**src/rtl/ws2812_frame_streamer.sv**
```systemverilog
// WS2812B-class frame streamer: accepts NUM_PIXELS words over valid/ready and serialises them MSB-first with cycle-count bit timing.
// Define WS2812_BRIGHTNESS_EN to add an 8-bit brightness port that scales every channel when a pixel is loaded.
module ws2812_frame_streamer #(
    parameter int NUM_PIXELS = 64,
    parameter int BPP        = 24,
    parameter int T0H_CYC    = 16,
    parameter int T1H_CYC    = 32,
    parameter int T0L_CYC    = 34,
    parameter int T1L_CYC    = 18,
    parameter int RESET_CYC  = 2000,
    parameter int STALL_CYC  = 200
) (
    input  logic           clk,
    input  logic           reset,
    input  logic           start,
    input  logic [BPP-1:0] pix_data,
    input  logic           pix_valid,
`ifdef WS2812_BRIGHTNESS_EN
    input  logic [7:0]     brightness,
`endif
    output logic           pix_ready,
    output logic           dout,
    output logic           busy,
    output logic           frame_done,
    output logic           underrun
);

    localparam int MAX_H = (T1H_CYC > T0H_CYC) ? T1H_CYC : T0H_CYC;
    localparam int MAX_L = (T1L_CYC > T0L_CYC) ? T1L_CYC : T0L_CYC;
    localparam int MAX_B = (MAX_H > MAX_L) ? MAX_H : MAX_L;
    localparam int MAX_T = (MAX_B > RESET_CYC) ? MAX_B : RESET_CYC;
    localparam int PH_W  = $clog2(MAX_T + 1);
    localparam int PC_W  = $clog2(NUM_PIXELS + 1);
    localparam int BC_W  = $clog2(BPP);
    localparam int ST_W  = $clog2(STALL_CYC + 1);

    localparam logic [PH_W-1:0] T0H_M1   = PH_W'(T0H_CYC - 1);
    localparam logic [PH_W-1:0] T1H_M1   = PH_W'(T1H_CYC - 1);
    localparam logic [PH_W-1:0] T0L_M1   = PH_W'(T0L_CYC - 1);
    localparam logic [PH_W-1:0] T1L_M1   = PH_W'(T1L_CYC - 1);
    localparam logic [PH_W-1:0] RST_M1   = PH_W'(RESET_CYC - 1);
    localparam logic [ST_W-1:0] STALL_M1 = ST_W'(STALL_CYC - 1);
    localparam logic [PC_W-1:0] NPIX     = PC_W'(NUM_PIXELS);
    localparam logic [BC_W-1:0] LAST_BIT = BC_W'(BPP - 1);

    typedef enum logic [2:0] {
        S_IDLE,
        S_FETCH,
        S_HIGH,
        S_LOW,
        S_LATCH
    } state_t;

    state_t          state_q, state_d;
    logic [PH_W-1:0] phase_q, phase_d;
    logic [ST_W-1:0] stall_q, stall_d;
    logic [PC_W-1:0] pix_cnt_q, pix_cnt_d;
    logic [BC_W-1:0] bit_cnt_q, bit_cnt_d;
    logic [BPP-1:0]  shreg_q, shreg_d;
    logic            abort_q, abort_d;
    logic            done_q, done_d;
    logic            unr_q, unr_d;
    logic            dout_q;
    logic [BPP-1:0]  load_dat;
    logic [PH_W-1:0] hi_m1, lo_m1;

`ifdef WS2812_BRIGHTNESS_EN
    // Scale each 8-bit channel by (brightness+1)/256; 255 leaves the pixel untouched.
    always_comb begin
        load_dat = '0;
        for (int c = 0; c < BPP / 8; c++) begin
            load_dat[c*8 +: 8] = 8'(({8'd0, pix_data[c*8 +: 8]} * ({8'd0, brightness} + 16'd1)) >> 8);
        end
    end
`else
    assign load_dat = pix_data;
`endif

    assign hi_m1 = shreg_q[BPP-1] ? T1H_M1 : T0H_M1;
    assign lo_m1 = shreg_q[BPP-1] ? T1L_M1 : T0L_M1;

    always_comb begin
        state_d   = state_q;
        phase_d   = phase_q;
        stall_d   = stall_q;
        pix_cnt_d = pix_cnt_q;
        bit_cnt_d = bit_cnt_q;
        shreg_d   = shreg_q;
        abort_d   = abort_q;
        done_d    = 1'b0;
        unr_d     = 1'b0;
        case (state_q)
            S_IDLE: begin
                if (start) begin
                    state_d   = S_FETCH;
                    pix_cnt_d = '0;
                    stall_d   = '0;
                    phase_d   = '0;
                    abort_d   = 1'b0;
                end
            end
            S_FETCH: begin
                if (pix_valid) begin
                    shreg_d   = load_dat;
                    bit_cnt_d = LAST_BIT;
                    pix_cnt_d = pix_cnt_q + PC_W'(1);
                    stall_d   = '0;
                    phase_d   = '0;
                    state_d   = S_HIGH;
                end else if (pix_cnt_q != '0) begin
                    // Only pixels after the first are watched; the first may wait forever.
                    if (stall_q == STALL_M1) begin
                        state_d = S_LATCH;
                        phase_d = '0;
                        unr_d   = 1'b1;
                        abort_d = 1'b1;
                    end else begin
                        stall_d = stall_q + ST_W'(1);
                    end
                end
            end
            S_HIGH: begin
                if (phase_q == hi_m1) begin
                    phase_d = '0;
                    state_d = S_LOW;
                end else begin
                    phase_d = phase_q + PH_W'(1);
                end
            end
            S_LOW: begin
                if (phase_q == lo_m1) begin
                    phase_d = '0;
                    if (bit_cnt_q != '0) begin
                        shreg_d   = {shreg_q[BPP-2:0], 1'b0};
                        bit_cnt_d = bit_cnt_q - BC_W'(1);
                        state_d   = S_HIGH;
                    end else if (pix_cnt_q < NPIX) begin
                        state_d = S_FETCH;
                    end else begin
                        state_d = S_LATCH;
                    end
                end else begin
                    phase_d = phase_q + PH_W'(1);
                end
            end
            S_LATCH: begin
                if (phase_q == RST_M1) begin
                    phase_d = '0;
                    state_d = S_IDLE;
                    done_d  = ~abort_q;
                end else begin
                    phase_d = phase_q + PH_W'(1);
                end
            end
            default: state_d = S_IDLE;
        endcase
    end

    always_ff @(posedge clk) begin
        if (reset) begin
            state_q   <= S_IDLE;
            phase_q   <= '0;
            stall_q   <= '0;
            pix_cnt_q <= '0;
            bit_cnt_q <= '0;
            shreg_q   <= '0;
            abort_q   <= 1'b0;
            done_q    <= 1'b0;
            unr_q     <= 1'b0;
            dout_q    <= 1'b0;
        end else begin
            state_q   <= state_d;
            phase_q   <= phase_d;
            stall_q   <= stall_d;
            pix_cnt_q <= pix_cnt_d;
            bit_cnt_q <= bit_cnt_d;
            shreg_q   <= shreg_d;
            abort_q   <= abort_d;
            done_q    <= done_d;
            unr_q     <= unr_d;
            // Registered from next state so dout tracks the HIGH phase exactly with no decode glitches.
            dout_q    <= (state_d == S_HIGH);
        end
    end

    assign pix_ready  = (state_q == S_FETCH);
    assign busy       = (state_q != S_IDLE);
    assign dout       = dout_q;
    assign frame_done = done_q;
    assign underrun   = unr_q;

endmodule
```
**config.mk**
```make
export PLATFORM = ihp-sg13g2
export DESIGN_NAME = ws2812_frame_streamer
export DESIGN_NICKNAME = d
export VERILOG_FILES = /design/src/rtl/ws2812_frame_streamer.sv
export SDC_FILE = /design/constraint.sdc
export NUM_CORES = 1
export LEC_CHECK = 0
export ABC_AREA = 1
export BUFFER_PORTS_ARGS = -buffer_cell sg13g2_buf_4
export CORE_AREA = 20 20 148 151
export CTS_CLUSTER_DIAMETER = 150
export DETAILED_ROUTE_END_ITERATION = 7
export DIE_AREA = 0 0 168 171
export HOLD_SLACK_MARGIN = 0.15
export PLACE_DENSITY = 0.57
export REMOVE_ABC_BUFFERS = 1
export SYNTH_ARGS = -nofsm -noshare
export SYNTH_HDL_FRONTEND = slang
export SYNTH_SLANG_ARGS = --single-unit
```
**constraint.sdc**
```tcl
create_clock -name clk -period 1.2 [get_ports clk]
set_clock_uncertainty 0.1 [all_clocks]
set_input_delay 0.24 -clock clk [delete_from_list [all_inputs] [get_ports clk]]
set_output_delay 0.24 -clock clk [all_outputs]
set_load 0.01 [all_outputs]
```
# --- Word-level counts from Yosys, hierarchy flattened ---
# Index checks and enable logic that the tools add are counted.
totals:
  register_bits: 62
  inputBits: 28
  out_inout_bits: 5
  word_cells: 95
op_classes:
  add_sub_neg: 4
  magnitude_cmp: 1
  eq_ne: 19
  mux: 42
  bitwise: 5
  n_reduce_logical: 14
op_table:
  columns: ["operator", "count"]
  rows:
  - ["11-bit 2-to-1 mux", 7]
  - ["24-bit 2-to-1 mux", 3]
  - ["11-bit case mux with 5 select lines", 1]
  - ["24-bit case mux with 2 select lines", 1]
  - ["8-bit 2-to-1 mux", 4]
  - ["3-bit 2-to-1 mux", 9]
  - ["5-bit 2-to-1 mux", 4]
  - ["8-bit case mux with 2 select lines", 1]
  - ["3-bit case mux with 5 select lines", 1]
  - ["7-bit 2-to-1 mux", 2]
  - ["7-bit case mux with 2 select lines", 1]
  - ["4-bit AND reduction", 3]
  - ["11-bit by 1-bit adder with 11-bit output, second input constant", 1]
  - ["11-bit equality test, second input constant", 1]
  - ["11-bit by 5-bit equality test with 1-bit output", 1]
  - ["11-bit by 6-bit equality test with 1-bit output", 1]
  - ["2-bit inequality test, second input constant", 5]
  - ["5-bit case mux with 2 select lines", 1]
  - ["5-bit nonzero test", 2]
  - ["3-bit by 2-bit equality test with 1-bit output, second input constant", 3]
  - ["8-bit by 1-bit adder with 8-bit output, second input constant", 1]
  - ["8-bit equality test, second input constant", 1]
  - ["7-bit by 1-bit adder with 7-bit output, second input constant", 1]
  - ["7-bit < comparator, second input constant", 1]
  - ["other kinds (18)", 29]

# --- Logic depth before layout (Yosys ltp) ---
depth:
  word_depth: 6
  mapped_depth: 11
  depth_no_buf: 11

# --- Worst setup path before layout ---
# OpenSTA, ideal clock, no wires.
synth_path:
  path_kind: "register -> register"
  from: "register phase_q[0]"
  to: "register shreg_q[10]"
  setup_time_ns: 0.126
  arrival_time_ns: 1.034
  required_ns: 0.974
  setup_slack_ns: -0.059
  stages_incl_launch_ff: 12
  n_path_buf: 2
  synth_period_minus_slack_ns: 1.259
  cell_sequence: "dfrbpq_1 inv_2 nor2_1 nand2_1 nor2_2 nand2_1 nand2_2 nand3_1 buf_8 buf_8 nor2b_1 nor3_1"
synth_via:
  elab_chain_len: 3
synth_rtl:
  columns: ["item", "line", "text"]
  rows:
  - ["start, declared", "55", "logic [PH_W-1:0] phase_q, phase_d;"]
  - ["start signal, assigned", "173", "phase_q <= phase_d;"]
  - ["11-bit by 6-bit equality test with 1-bit output", "131", "if (phase_q == lo_m1) begin"]
  - ["2-bit inequality test (no line)", null, null]
  - ["4-bit AND reduction (no line)", null, null]
  - ["end signal, assigned", "177", "shreg_q <= shreg_d;"]
  - ["end, declared", "59", "logic [BPP-1:0] shreg_q, shreg_d;"]
# Every way passes these cells.
# A chain may end at the register's enable or synchronous reset.

# --- Worst setup path after layout ---
layout_path:
  from: "register state_q[2]"
  to: "output port pix_ready"
layout_via:
  elab_chain_len: 1
layout_rtl:
  columns: ["item", "line", "text"]
  rows:
  - ["start, declared", "54", "state_t state_q, state_d;"]
  - ["start signal, assigned", "172", "state_q <= state_d;"]
  - ["3-bit by 1-bit equality test with 1-bit output", "186", "assign pix_ready = (state_q == S_FETCH);"]
  - ["end, declared", "21", "output logic pix_ready,"]
# Every way passes these cells.

==> results.tsv <==
metric	value	unit
status	complete, but fails checks	
violations	max-fanout violations, negative setup slack	
crit_required	0.86	ns
hold_viol	0	
grt_first_pass_wirelength	20800	um
final_area	10100	um^2
die-area	28700	um^2
p_seq_share	52.8	%
drt-metal2-wl	7400	um
power.density	569	nW/um^2
p_leak	442	nW
dr.pass1.iters	4	
top_level_ports	33	
r2r-start	phase_q[0]	
post-route-util	63.6	%
holdWs	0.171	ns
antenna_cells	0	
htree_levels	4	
drive_above_1_share	33.7	%
path_max_fanout	3	
grt_overflow	0	
fp.dieW	168	um
clk_latency	0.33	ns
rsz0062_at_grt	true	
worst_slack	-0.0757	ns
setup-tns-final	-1.21	ns
drc	0	
syn_avg_cell_area	14.2	um^2
synth_top_area_share	47.2	%
yosys_warnings	1	
fmax	0.784	GHz
final_cell_mix	buf_1 (79), tiehi (62), dfrbpq_1 (53)	
hold_path.class	reg2reg	
path_clk_slew	0.03	ns
synthCells	453	
drt-initial-drc-count	135	
placed_area	8140	um^2
synth_largest_area_cell	dfrbpq_1	
finalNetCount	729	
core_area	15900	um^2
internal-power	4.64	mW
drv_slew	0	
wl_metal3	5220	um
cts_made_buffers	17	
hold_start	abort_q	
wl	12800	um
ir_drop	0.0157	V
num_rows	33	
syn_area	6430	um^2
area_growth	57.4	%
worstSetupPathType	reg2out	
clock_sinks	62	
track_usage	6.22	%
grt_max_degree	17	
postRouteAntennaNets	0	
cts_root_buf	buf_4	
start_util	40.4	%
fin_crit_sh	106	%
setup_viol	40	
grt_pass1_vias	3581	
vias	3448	
cts_tree	built	
netSwitchingFraction	19.4	%
taps	0	
final_common_cell	buf_1	
comb_power_share	19.5	%
worstMarginPinSlew	0.189	ns
startpoint_type	register	
portBuffers	32	
setup.worst_path.end_class	primary output	
ys_top_cells_by_area	dfrbpq_1 (47%), nand2_1 (8.3%), a21oi_1 (8.2%)	
pwr-share-clk	27.6	%
synth-seq-cells	62	
synth_cell_types	28	
crit_start	state_q[2]	
viasPerCell	4.92	
cap_violations	0	
antenna_found_initial	0	
period_needed	1.28	ns
dp_hpwl	9030	um
place_ws	-0.131	ns
route.metal4.wl	208	um
slew_headroom	92.5	%
wire_per_inst	18.3	um
cts_buffer_depth	2	
cp.arrival	0.94	ns
place_congestion	0.499	
ys_seq_area_share	47.2	%
drv_fanout	1	
die_y	171	um
power_switching	1.12	mW
-- area by class of cell --
cell class	instances	area, um^2
clock buffer	17	392
clock inverter	2	10.9
fill	835	5800
inverter	38	278
multi-input combinational	336	3400
sequential	62	3050
tie	62	450
timing repair buffer	184	2540
-- cell usage after synthesis --
master,count
inv_4,3
nor3_2,2
inv_8,1
nand2_2,6
xor2_1,3
nand3b_1,5
nand2b_1,8
a21oi_1,58
nand2_1,74
nand3_1,14
nor3_1,31
buf_2,2
a21o_1,1
o21ai_1,12
and3_1,1
nor2b_1,46
xnor2_1,8
buf_8,5
dfrbpq_1,62
nor2b_2,3
tiehi,1
buf_1,9
nand4_1,2
inv_2,2
nor4_1,1
nor2_1,56
inv_1,32
nor2_2,5
-- sequential cells by signal, indices dropped and copies added (netlist names) --
name,cells
abort_q,1
bit_cnt_q,5
frame_done,1
dout,1
pix_cnt_q,7
shreg_q,24
stall_q,8
phase_q,11
state_q,3
underrun,1
-- cell families after synthesis --
family,Yosys count,share of synthesized area (%)
and+or+nand+nor,254,33.3
AOI/OAI and AO/OA,71,10.1
DFF,62,47.2
buffers and inverters,54,6.85
xor gates and xnor gates,11,2.48
other,1,0.113
-- worst max-delay path, stage by stage (launching register included) --
cell,delay (ns)
dfrbpq_2,0.21
inv_8,0.03
nand3b_1,0.09
buf_2,0.11
inv_4,0.04
buf_8,0.07
buf_8,0.06
-- metrics by stage --
step	std cells	power, mW
2_1_floorplan	498	3.43
3_3_place_gp	641	3.76
3_5_place_dp	641	3.77
4_1_cts	694	5.65
5_1_grt	701	6.00
6_report	701	5.76
-- what timing repair did --
| item | CTS | global route |
|---|---|---|
| gates resized for setup | 87 | 89 |
| pin swaps | 31 | 38 |
| setup endpoints to repair | 52 | 63 |
| setup buffers | 13 | 6 |
| hold buffers | 23 | 1 |
| hold endpoints to repair | 26 | 1 |
-- final timing paths --
path	end	slack (ns)	cells after the start
worst min register to register	frame_done	0.17	1
worst min-delay path	frame_done	0.17	1
worst max register to register	shreg_q[12]	-0.07	12
worst max-delay path	pix_ready	-0.08	6
-- power by group through the flow --
stage	Clock, mW	Combinational (mW)	Sequential (mW)
after floorplan	0	0.374	3.05
after global placement	0	0.698	3.06
after detailed placement	0	0.707	3.06
after CTS	1.64	0.973	3.04
after global routing	1.73	1.22	3.05
final	1.59	1.13	3.04
-- routing by layer --
layer	share of wire (%)	global-route usage, %	vias up
Metal1	-	-	1949
Metal2	58	16.3	1446
Metal3	41	9.50	53
Metal4	1.6	0	0
Metal5	0	0	-
Power figures use the tool's default switching activity.
